[src/rtl/rptr_empty_if.sv]
// Read-port bundle for the FIFO read-pointer/empty controller: consumer
// request, synchronized write pointer, storage address and status flags.
interface rptr_empty_if #(
    parameter int ADDRSIZE = 8
);
    logic                rinc;
    logic [ADDRSIZE:0]   rq2_wptr;
    logic                err_clr;
    logic [ADDRSIZE-1:0] raddr;
    logic [ADDRSIZE:0]   rptr;
    logic                rempty;
    logic                rempty_almost;
    logic [ADDRSIZE:0]   rlevel;
    logic                rd_fire;
    logic                fifo_error_r;
    logic                underflow_sticky;

    modport master (
        output rinc, rq2_wptr, err_clr,
        input  raddr, rptr, rempty, rempty_almost, rlevel,
               rd_fire, fifo_error_r, underflow_sticky
    );

    modport slave (
        input  rinc, rq2_wptr, err_clr,
        output raddr, rptr, rempty, rempty_almost, rlevel,
               rd_fire, fifo_error_r, underflow_sticky
    );
endinterface

[src/rtl/rptr_empty_ctrl.sv]
// Read-domain pointer and empty/almost-empty/level/underflow controller for an
// asynchronous FIFO; rptr is the Gray pointer handed to the write-domain sync.
module rptr_empty_ctrl #(
    parameter int ADDRSIZE      = 8,
    parameter int AEMPTY_THRESH = 2
) (
    input  logic         rclk,
    input  logic         rrst,
    rptr_empty_if.slave  rif
);
    localparam int PW = ADDRSIZE + 1;

    logic [PW-1:0] rbin_q,   rbin_d;
    logic [PW-1:0] rgray_q,  rgray_d;
    logic [PW-1:0] rlevel_q, rlevel_d;
    logic          rempty_q, rempty_d;
    logic          ralmost_q, ralmost_d;
    logic          sticky_q, sticky_d;
    logic [PW-1:0] rwbin;
    logic          rd_fire;
    logic          fifo_err;

    always_comb begin
        rd_fire  = rif.rinc & ~rempty_q;
        fifo_err = rif.rinc & rempty_q & ~rrst;

        rbin_d  = rbin_q + {{(PW-1){1'b0}}, rd_fire};
        rgray_d = (rbin_d >> 1) ^ rbin_d;

        // Gray-to-binary: each bit is the XOR of itself and all bits above it
        rwbin = '0;
        for (int i = 0; i < PW; i++) begin
            rwbin[i] = ^(rif.rq2_wptr >> i);
        end

        rlevel_d  = rwbin - rbin_d;
        rempty_d  = (rgray_d == rif.rq2_wptr);
        ralmost_d = (rlevel_d <= PW'(AEMPTY_THRESH));

        // A new underflow takes priority over a clear in the same cycle
        sticky_d = sticky_q;
        if (fifo_err) begin
            sticky_d = 1'b1;
        end else if (rif.err_clr) begin
            sticky_d = 1'b0;
        end
    end

    always_ff @(posedge rclk) begin
        if (rrst) begin
            rbin_q    <= '0;
            rgray_q   <= '0;
            rlevel_q  <= '0;
            rempty_q  <= 1'b1;
            ralmost_q <= 1'b1;
            sticky_q  <= 1'b0;
        end else begin
            rbin_q    <= rbin_d;
            rgray_q   <= rgray_d;
            rlevel_q  <= rlevel_d;
            rempty_q  <= rempty_d;
            ralmost_q <= ralmost_d;
            sticky_q  <= sticky_d;
        end
    end

    assign rif.raddr            = rbin_q[ADDRSIZE-1:0];
    assign rif.rptr             = rgray_q;
    assign rif.rempty           = rempty_q;
    assign rif.rempty_almost    = ralmost_q;
    assign rif.rlevel           = rlevel_q;
    assign rif.rd_fire          = rd_fire;
    assign rif.fifo_error_r     = fifo_err;
    assign rif.underflow_sticky = sticky_q;
endmodule

[src/flat_wrapper.sv]
// flat-port wrapper written by rule: the top's interface ports become plain ports
module rptr_empty_ctrl_flat 
#(
    parameter int ADDRSIZE      = 8,
    parameter int AEMPTY_THRESH = 2
)
  (rclk, rrst, rif_rinc, rif_rq2_wptr, rif_err_clr, rif_raddr, rif_rptr, rif_rempty, rif_rempty_almost, rif_rlevel, rif_rd_fire, rif_fifo_error_r, rif_underflow_sticky);
  rptr_empty_if #(.ADDRSIZE(ADDRSIZE)) rif_i ();
  input  logic rclk;
  input  logic rrst;
  input wire logic [$bits(rif_i.rinc)-1:0] rif_rinc;
  input wire logic [$bits(rif_i.rq2_wptr)-1:0] rif_rq2_wptr;
  input wire logic [$bits(rif_i.err_clr)-1:0] rif_err_clr;
  output wire logic [$bits(rif_i.raddr)-1:0] rif_raddr;
  output wire logic [$bits(rif_i.rptr)-1:0] rif_rptr;
  output wire logic [$bits(rif_i.rempty)-1:0] rif_rempty;
  output wire logic [$bits(rif_i.rempty_almost)-1:0] rif_rempty_almost;
  output wire logic [$bits(rif_i.rlevel)-1:0] rif_rlevel;
  output wire logic [$bits(rif_i.rd_fire)-1:0] rif_rd_fire;
  output wire logic [$bits(rif_i.fifo_error_r)-1:0] rif_fifo_error_r;
  output wire logic [$bits(rif_i.underflow_sticky)-1:0] rif_underflow_sticky;
  assign rif_i.rinc = rif_rinc;
  assign rif_i.rq2_wptr = rif_rq2_wptr;
  assign rif_i.err_clr = rif_err_clr;
  assign rif_raddr = rif_i.raddr;
  assign rif_rptr = rif_i.rptr;
  assign rif_rempty = rif_i.rempty;
  assign rif_rempty_almost = rif_i.rempty_almost;
  assign rif_rlevel = rif_i.rlevel;
  assign rif_rd_fire = rif_i.rd_fire;
  assign rif_fifo_error_r = rif_i.fifo_error_r;
  assign rif_underflow_sticky = rif_i.underflow_sticky;
  rptr_empty_ctrl #(.ADDRSIZE(ADDRSIZE), .AEMPTY_THRESH(AEMPTY_THRESH)) u_core (.rclk(rclk), .rrst(rrst), .rif(rif_i));
endmodule
[config.mk]
export PLATFORM = ihp-sg13g2
export DESIGN_NAME = rptr_empty_ctrl_flat
export DESIGN_NICKNAME = d
export VERILOG_FILES = /design/src/rtl/rptr_empty_if.sv /design/src/rtl/rptr_empty_ctrl.sv /design/src/flat_wrapper.sv
export SDC_FILE = /design/constraint.sdc
export NUM_CORES = 1
export LEC_CHECK = 0
export BUFFER_PORTS_ARGS = -buffer_cell sg13g2_buf_1
export CAP_MARGIN = 20
export CORE_AREA = 20 20 86 153
export DETAILED_ROUTE_END_ITERATION = 10
export DIE_AREA = 0 0 106 173
export PLACE_DENSITY = 0.77
export SYNTH_ARGS = -nofsm -noshare
export SYNTH_HDL_FRONTEND = slang
export SYNTH_SLANG_ARGS = --single-unit
[constraint.sdc]
create_clock -name rclk -period 2.2 [get_ports rclk]
set_input_delay 0.33 -clock rclk [delete_from_list [all_inputs] [get_ports rclk]]
set_output_delay 0.33 -clock rclk [all_outputs]
set_load 0.01 [all_outputs]
Word-level counts from Yosys, hierarchy flattened. Index checks and enable logic that the tools add are counted.

Register bits: 30. Input bits: 13. Logic and storage cells: 28.

Add/subtract/negate cells: 2. Magnitude comparators: 1. Eq/ne operators: 1. Multiplexer cells: 2. Bitwise logic cells: 6. Reduce and logical (&&, ||, !) cells: 10.

Operator list (count): 9-bit XOR reduction (9); 9-bit by 1-bit adder with 9-bit output (1); 9-bit equality test (1); 9-bit by 2-bit <= comparator with 1-bit output, second input constant (1); 9-bit subtractor (1); 8-bit by 9-bit XOR with 9-bit output (1); 1-bit AND (3); 1-bit two-way mux (2); 1-bit NOT (2); 2-bit nonzero test (1).

Logic depth before layout (Yosys ltp). Gate-level depths: netlist (run 1).

Depth after elaboration: 5. Mapped depth: 13.

Least setup slack after synthesis (run 1). No wires, ideal clock.

Path kind: input to register. Start point: input rif_rq2_wptr[8]. End point: register u_core.ralmost_q, in the netlist u_core.rif.rempty_almost. Arrival time: 2.125 ns. Slack: -0.044 ns. Stages on the path: 12. Cells stage by stage: buf_8 > xnor2_1 > xnor2_1 > xnor2_1 > xnor2_1 > mux2_2 > a22oi_1 > and2_2 > o21ai_1 > or4_1 > and4_1 > a21o_1.

Word-level cells in the longest chain between the ends: 3. Elaborated cells between the ends (all ways): 11. Classes of those cells: 1 x add/sub; 1 x order compare; 9 x reduce/logical.

Ends and longest elaborated chain: start: declaration (line flat_wrapper.sv:12) `input wire logic [$bits(rif_i.rq2_wptr)-1:0] rif_rq2_wptr;`; 9-bit XOR reduction (line rptr_empty_ctrl.sv:33) `rwbin[i] = ^(rif.rq2_wptr >> i);`; 9-bit subtractor * (line rptr_empty_ctrl.sv:36) `rlevel_d = rwbin - rbin_d;`; 9-bit by 2-bit <= comparator with 1-bit output * (line rptr_empty_ctrl.sv:38) `ralmost_d = (rlevel_d <= PW'(AEMPTY_THRESH));`; end signal: assignment (line rptr_empty_ctrl.sv:62) `ralmost_q <= ralmost_d;`; end: declaration (line rptr_empty_ctrl.sv:17) `logic ralmost_q, ralmost_d;`.

Mark *: on every way between the ends. The rest lies on a longest branch, timed or not. A chain may end at the register's enable or synchronous reset.

Final worst setup path (run 1).
Start point: register u_core.rempty_q, in the netlist u_core.rif.rempty. End point: register u_core.ralmost_q, in the netlist u_core.rif.rempty_almost.

Word-level cells in the longest chain between the ends: 5.

Ends and longest elaborated chain: start: declaration (line rptr_empty_ctrl.sv:16) `logic rempty_q, rempty_d;`; start signal: assignment (line rptr_empty_ctrl.sv:61) `rempty_q <= rempty_d;`; 1-bit NOT (line rptr_empty_ctrl.sv:24) `rd_fire = rif.rinc & ~rempty_q;`; 1-bit AND (line rptr_empty_ctrl.sv:24); 9-bit by 1-bit adder with 9-bit output (line rptr_empty_ctrl.sv:27) `rbin_d = rbin_q + {{(PW-1){1'b0}}, rd_fire};`; 9-bit subtractor (line rptr_empty_ctrl.sv:36); 9-bit by 2-bit <= comparator with 1-bit output (line rptr_empty_ctrl.sv:38).

No other way between the ends.

==> impl_metrics.ini, run 1 <==
[layout]
multiInputGateArea_um2 = 2750
nets = 463
num_antenna_cells = 0
area_delta_synth_final_pct = 22.4
drive_above_1_share_pct = 4.88
stdcell_count = 451
ff_latch_area_um2 = 1420
fill_cells = 483

[floorplanning]
io_pins = 44
nWellTaps = 0
start_util_pct = 52.1
core_area_um2 = 8450
die_w_um = 106
rows = 34
dieArea_um2 = 18300
die_y_um = 173

[yosys]
ys_seq_area_share_pct = 32.3
yosys_warnings = 1
syn_area_um2 = 4400
synth_seq_cells = 29
synth_cell_type_count = 34
avgSynthCellArea_um2 = 13.7
netlist_instances = 322

[routing]
first_pass_iters = 4
antenna_left = 0
num_vias = 2640
top_layer_used = Metal4
wl_metal3_mm = 2.76
avgViaCountPerCell = 5.85
metal2Wirelength_mm = 5.70
wl_per_cell_um = 21.9
wirelength_mm = 9.87
metal4_length_mm = 1.41
post-route-drc-count = 0
drtIter0Drc = 210

[setup_path]
cp_num_buf_inv = 2
cp.arrival_ps = 2150
critical_path_peak_fanout = 7
path_class = reg2reg
start_kind = flop
critPathSlowestCell = nor4_1
cpPeakStageDelay_ps = 230
cpMostUsedCell = o21ai_1
required_ps = 2310
crit_path_end_kind = flop
cp_top_family = simple AND/OR/NAND/NOR gates
path_cells = nand3b_1 > buf_4 > nor2_1 > buf_1 > nor4_1 > o21ai_1 > mux2_2 > a22oi_1 > and2_2 > o21ai_1 > or4_1 > and4_1 > a21o_1

[global_routing]
grt_first_pass_wirelength_mm = 15.2
overflow = 0
grt_pass1_vias = 2312
antenna_found_initial = 0
grt_max_degree = 9
track_usage_pct = 7.72

[cts]
htree_levels = 3
cts.sink_count = 29
numCtsBuffers = 9
hold_buffers = 0
cts.clk_slew.worst_paths_ps = 40
cts_root_buf = buf_4
cts_buffer_depth = 2
clk_latency_ps = 220
cts_setup_buffers = 0
cts_tree = built

[timing]
fin_hold_ws_ps = 308
fmax_ghz = 0.491
clock_skew_ps = 8.91
fin_ws_ps = 162
report.final.slew_viol_count = 0
setup_viol = 0
max_slew_margin_pct = 89.0
rsz0062_at_grt = no
period_share_pct = 92.7
drv_fanout = 0
period_needed_ps = 2040
hold_viol_final = 0
worstMarginPinSlew_ps = 275

[placement]
placed_cells = 439
portBuffers = 43
dp_slack_ps = -21.4
dp_hpwl_mm = 8.25
gp_congestion = 0.514

[power]
p_leak_nw = 208
power_density_nw_per_um2 = 252
vdd_drop_max_mv = 2.26

[outcome]
outcome = complete, no violations

[min_path]
hold_class = reg2reg

[flow_run]
cap_violations = 0
==> Yosys cell counts (all sizes together) <==
library cell / count / area share (%)
nand3b: 1 / 0.29
nand4: 1 / 0.25
nand2: 23 / 3.9
a21o: 5 / 1.4
and2: 9 / 1.9
nor4: 7 / 2.5
tiehi: 1 / 0.16
o21ai: 27 / 5.6
inv: 12 / 1.5
and3: 5 / 1.4
a21oi: 23 / 4.7
a221oi: 8 / 2.6
mux2: 3 / 1.3
xor2: 15 / 4.9
or3: 5 / 1.5
dfrbpq: 29 / 32
nor3: 12 / 2.5
nor2: 46 / 7.6
or2: 2 / 0.41
a22oi: 11 / 2.7
xnor2: 35 / 12
nor2b: 6 / 1.2
or4: 2 / 0.66
nand2b: 4 / 0.82
nand3: 9 / 1.9
buf: 19 / 3.7
and4: 2 / 0.66
==> repair_timing <==
item | in CTS | in global routing
hold endpoints to repair | 0 | 0
gates resized for setup | 0 | 1
setup endpoints to repair | 0 | 1
==> final timing paths <==
path | start | to | slack [ps] | cells past startpoint
setup / recovery | u_core.rif.rempty | u_core.rif.rempty_almost | 160 | 13
hold / removal | u_core.rif.underflow_sticky | u_core.rif.underflow_sticky | 310 | 1
setup reg to reg | u_core.rif.rempty | u_core.rif.rempty_almost | 160 | 13
hold reg to reg | u_core.rif.underflow_sticky | u_core.rif.underflow_sticky | 310 | 1
==> state kept, by name, summed over array words and instances, names as in the netlist <==
register / count
u_core.rif.rlevel: 9
u_core.rif.rptr: 9
u_core.rif.rempty_almost: 1
u_core.rif.underflow_sticky: 1
u_core.rbin_q: 8
u_core.rif.rempty: 1
==> area by class of cell <==
class,count,area share [%]
Clock inverter,3,0.303
Tie cell,29,3.91
Clock buffer,9,2.43
Timing Repair Buffer,108,14.8
Sequential cell,29,26.4
Multi-Input combinational cell,261,51.0
Inverter,12,1.21
==> power by group <==
group,switching [mW],internal [mW]
Clock,0.141,0.154
Combinational,0.174,0.127
Sequential,0.00675,0.757
Total,0.322,1.04
==> metrics by stage <==
step / utilization [%] / power, mW / setup TNS, ps / instance area, µm²
after floorplan: - / 0.978 / -38.3 / 4600
after global placement: 62.0 / 1.07 / 0 / 5240
after detailed placement: 62.0 / 1.07 / -21.4 / 5240
after CTS: 63.7 / 1.37 / 0 / 5380
after global routing: 63.7 / 1.43 / 0 / 5390
final: 63.7 / 1.36 / 0 / 5390
==> layer usage <==
metal   track usage [%]  up-vias
Metal4            0.797        0
Metal1                -     1361
Metal2             24.4     1099
Metal5                0        -
Metal3             7.57      180
==> layout by cell type (no fill, tap or decap), drive strengths merged, types with 6 or more instances in the layout <==
cell type,n
buf,117
nor2,46
xnor2,35
dfrbpq,29
tiehi,29
o21ai,27
a21oi,23
nand2,23
inv,15
xor2,15
nor3,12
a22oi,11
nand3,9
and2,9
a221oi,8
nor4,7
nor2b,6
==> cell families after synthesis <==
group / Yosys count / synth area share [%]
other: 1 / 0.165
buffers and inverters: 31 / 5.16
xor gates and xnor gates: 50 / 16.5
and+or+nand+nor: 134 / 27.5
muxes: 3 / 1.32
DFF: 29 / 32.3
AOI/OAI and AO/OA: 74 / 17.1
No activity file was read; power rests on OpenSTA's default activity.
==> run 2, diff against run 1 <==
Settings changed: PLACE_DENSITY 0.77 to 0.82.
==> run 2 against run 1 <==
Clock skew hardly changed. Via count is 2.5% lower. Sequential share of layout area grew 0.50 points. Design area fell by 1.9%. First-iteration DRC count rose by 9.5%. Clock-buffer cell count unchanged. Largest cell class unchanged. Register-to-register slack about the same. Final cell count is 3.3% lower. Critical path depth decreased by 2. Setup slack improved by 7.5 ps.
==> impl_metrics.ini, run 2 (synthesis results as in run 1) <==
[layout]
fill_cells = 484
mostFrequentLayoutCell = buf_1
stdcell_area_um2 = 5290
area_delta_synth_final_pct = 20.2
multiInputGateArea_um2 = 2750
nets = 448
post-route-util_pct = 62.6
drive_above_1_share_pct = 6.19
mostFrequentLayoutCells = buf_1 (85), nor2_1 (46), xnor2_1 (35)
num_antenna_cells = 0
ff_latch_area_um2 = 1420

[routing]
wirelength_mm = 9.66
metal2Wirelength_mm = 5.87
avgViaCountPerCell = 5.90
wl_per_cell_um = 22.2
post-route-drc-count = 0
wl_metal3_mm = 3.13
first_pass_iters = 4
antenna_left = 0
drtIter0Drc = 230
metal4_length_um = 660
num_vias = 2573

[global_routing]
overflow = 0
use_metal4_pct = 0.694
grt_busiest_layer = Metal2
grt_pass1_vias = 2336
grt_first_pass_wirelength_mm = 14.9
use_metal2_pct = 22.8
grt_util_metal3_pct = 8.10
antenna_found_initial = 0
track_usage_pct = 7.47
grt_max_degree = 9

[cts]
cts_root_buf = buf_4
cts.clk_slew.worst_paths_ps = 40
numCtsBuffers = 9
cts.sink_count = 29
cts_tree = built
htree_levels = 3
cts_setup_buffers = 0
cts_buffer_depth = 2
clk_latency_ps = 220

[placement]
portBuffers = 43
dpl_cell_area_um2 = 5140
gp_congestion = 0.471
dp_hpwl_mm = 8.05

[setup_path]
cpPeakStageDelay_ps = 250
required_ps = 2300
path_class = reg2reg
start_kind = flop
critical_path_peak_fanout = 5
cp_num_buf_inv = 0
cp.arrival_ps = 2130
cp_top_family = compound AO/OA/AOI/OAI gates
path_cells = nand2_1 > nor2_1 > nand2_2 > a221oi_1 > a21oi_1 > a22oi_1 > nand3_1 > a21oi_1 > a22oi_1 > xnor2_1 > a21o_1
critPathSlowestCell = nor2_1
crit_path_end_kind = flop

[floorplanning]
rows = 34
nWellTaps = 0
die_w_um = 106
io_pins = 44
die_y_um = 173
dieArea_um2 = 18300
core_area_um2 = 8450
start_util_pct = 52.1

[power]
power_density_nw_per_um2 = 257
p_leak_nw = 214
vdd_drop_max_mv = 3.34

[outcome]
outcome = complete, no violations

[timing]
fin_hold_ws_ps = 316
drv_fanout = 0
period_needed_ps = 2030
max_slew_margin_pct = 88.9
fmax_ghz = 0.492
report.final.slew_viol_count = 0
rsz0062_at_grt = no
worstMarginPinSlew_ps = 278
period_share_pct = 92.3
setup_viol = 0
hold_viol_final = 0
clock_skew_ps = 9.35
setup_tns_ps = 0

[flow_run]
cap_violations = 0

[min_path]
hold_class = reg2reg
==> run 2: changes by cell type in the layout (fill, tap and decap cells not counted), sizes merged <==
| cell | previous run | this run |
|---|---|---|
| buf | 117 | 102 |
==> run 2: metrics by stage <==
step | power [mW] | worst slack, ps | instances
after global placement | 1.06 | 19.9 | 424
after CTS | 1.36 | 125 | 436
after global routing | 1.42 | 23.8 | 436
after detailed placement | 1.07 | -26.2 | 424
after floorplan | 0.978 | -38.3 | 350
final | 1.36 | 169 | 436
==> run 2: what timing repair did <==
| item | 4_1_cts | 5_1_grt |
|---|---|---|
| gates resized for setup | 0 | 1 |
| setup endpoints to repair | 0 | 1 |
| hold buffers | 0 | 0 |
==> run 2: power by group <==
| part | switching (mW) | internal (mW) | total [mW] |
|---|---|---|---|
| registers | 0.00559 | 0.757 | 0.762 |
| clock network | 0.138 | 0.153 | 0.292 |
| logic | 0.179 | 0.126 | 0.305 |
==> run 2: final cells by class <==
| class | instances | share of cell area (%) |
|---|---|---|
| multi-input cells | 261 | 52.0 |
| repair buffers | 93 | 13.1 |
| clock inverters | 3 | 0.309 |
| inverters | 12 | 1.24 |
| clock buffers | 9 | 2.47 |
| flip-flops and latches | 29 | 26.9 |
| tie cells | 29 | 3.98 |
==> run 2: routing by layer <==
layer | vias up | share of wire [%]
Metal5 | - | 0.10
Metal1 | 1337 | -
Metal4 | 2 | 6.8
Metal3 | 88 | 32
Metal2 | 1146 | 61
==> run 2: worst paths after layout <==
check                              startpoint                           to  slack [ps]  cells past startpoint
setup / recovery             u_core.rbin_q[2]     u_core.rif.rempty_almost         170                     11
hold / removal    u_core.rif.underflow_sticky  u_core.rif.underflow_sticky         320                      1
setup reg to reg             u_core.rbin_q[2]     u_core.rif.rempty_almost         170                     11
hold reg to reg   u_core.rif.underflow_sticky  u_core.rif.underflow_sticky         320                      1
==> run 3, diff against run 2 <==
Settings changed: CELL_PAD_IN_SITES_DETAIL_PLACEMENT set to 1, CELL_PAD_IN_SITES_GLOBAL_PLACEMENT set to 2, CORE_AREA 20 20 86 153 to 20 20 103 188, DIE_AREA 0 0 106 173 to 0 0 123 208.
==> run 3 against run 2 <==
Design area grew 4.0%. Sequential share of layout area shrank 1.0 points. Final cell count increased by 3.7%. Power grew 14%. Routed wire length rose by 18%. Critical endpoint unchanged. Largest cell class unchanged.
==> impl_metrics.ini, run 3 (synthesis results as in run 1) <==
[timing]
worstMarginPinSlew_ps = 333
hold_viol_final = 0
period_share_pct = 95.6
rsz0062_at_grt = no
report.final.slew_viol_count = 0
period_needed_ps = 2100
drv_fanout = 0
max_slew_margin_pct = 86.7
clock_skew_ps = 5.28
setup_viol = 0
setup_tns_ps = 0
fmax_ghz = 0.475
fin_ws_ps = 96.5

[power]
intPower_mw = 1.19
power_frac_clock_pct = 30.8
p_total_mw = 1.55
power_frac_comb_pct = 19.9
p_sw_mw = 0.361
p_sw_share_pct = 23.3
seqPwrFrac_pct = 49.3
vdd_drop_max_mv = 2.18
p_leak_nw = 470
power_density_nw_per_um2 = 282

[floorplanning]
start_util_pct = 32.8
die_w_um = 123
dieArea_um2 = 25600
nWellTaps = 0
die_y_um = 208
io_pins = 44
core_area_um2 = 13400
rows = 43

[setup_path]
critical_path_peak_fanout = 6
reg2reg_setup_slack_ps = 100
path_class = in2reg
start_kind = input pin
reg2reg_from = u_core.rif.rempty
crit_path_end_kind = flop
r2r-end = u_core.rif.rempty_almost
required_ps = 2260
cp.arrival_ps = 2170
r2r_cells = 14

[global_routing]
grt_max_degree = 9
grt_pass1_vias = 2429
grt_first_pass_wirelength_mm = 17.1
overflow = 0
track_usage_pct = 6.26
antenna_found_initial = 0

[routing]
antenna_left = 0
wirelength_mm = 11.4
num_vias = 2581
first_pass_iters = 4
wl_per_cell_um = 25.1
drtIter0Drc = 132
avgViaCountPerCell = 5.71
post-route-drc-count = 0

[min_path]
min_path_cells = 1
hold_path.startpoint = u_core.rif.underflow_sticky
hold_end = u_core.rif.underflow_sticky
hold_class = reg2reg

[cts]
cts_buffer_depth = 2
cts.clk_slew.worst_paths_ps = 30
clk_latency_ps = 180
numCtsBuffers = 9
cts.sink_count = 29
cts_tree = built
cts_root_buf = buf_8
hold_buffers = 0
htree_levels = 3

[placement]
dp_slack_ps = -101
portBuffers = 43
placed_cells = 435
dp_hpwl_mm = 9.53
gp_congestion = 0.514

[layout]
stdcell_count = 452
mostFrequentLayoutCells = buf_1 (97), nor2_1 (45), xnor2_1 (35)
num_antenna_cells = 0
ff_latch_area_um2 = 1420
nets = 464
drive_above_1_share_pct = 7.30
fill_cells = 1040
area_delta_synth_final_pct = 25.0
post-route-util_pct = 41.0
multiInputGateArea_um2 = 2750
mostFrequentLayoutCell = buf_1

[flow_run]
cap_violations = 0

[outcome]
outcome = complete, no violations
==> run 3: through the flow <==
stage | hold WS (ps) | area [µm²]
2_1_floorplan | 317 | 4600
3_3_place_gp | 296 | 5220
3_5_place_dp | 305 | 5220
4_1_cts | 312 | 5450
5_1_grt | 321 | 5500
6_report | 307 | 5500
==> run 3: repair_timing <==
item | 4_1_cts | 5_1_grt
setup endpoints to repair | 0 | 2
gates resized for setup | 0 | 7
setup buffers | 0 | 5
==> run 3: final cells by class <==
class	instances	area share [%]
clock buffers	9	3.86
clock inverters	3	0.297
inverters	12	1.22
multi-input cells	261	50.0
flip-flops and latches	29	25.9
tie cells	29	3.83
repair buffers	109	15.0
==> run 3: worst max path at each step <==
stage	end	start
after floorplan	u_core.rif.rempty_almost	rif_rq2_wptr[8]
after global placement	u_core.rif.rempty_almost	rif_rinc
after detailed placement	u_core.rif.rempty_almost	rif_rinc
after CTS	u_core.rif.rempty_almost	u_core.rif.rempty
after global routing	u_core.rif.rempty_almost	u_core.rif.rempty
final	u_core.rif.rempty_almost	rif_rinc
==> run 3: worst max-delay path: stages <==
cell and delay, ps:
buf_2 80, nand3b_1 50, buf_4 110, nor2_2 60, buf_2 90, or4_1 220
a221oi_1 210, a21oi_1 110, a22oi_1 150, buf_1 120, nand2_2 70, and4_1 120
nor4_2 140, and4_1 190, a21o_1 100
==> run 3: power groups by stage <==
stage	clock network (mW)	registers, mW	logic [mW]
5_1_grt	0.513	0.767	0.345
4_1_cts	0.488	0.765	0.308
3_5_place_dp	0	0.771	0.306
6_report	0.478	0.765	0.308
3_3_place_gp	0	0.771	0.299
2_1_floorplan	0	0.778	0.200
==> run 3: layer usage <==
| metal | track usage [%] | up-vias | wire, µm |
|---|---|---|---|
| Metal1 | - | 1366 | - |
| Metal2 | 20.9 | 1143 | 7530 |
| Metal3 | 6.13 | 72 | 3200 |
| Metal4 | 0.301 | 0 | 627 |
| Metal5 | 0 | - | 0 |
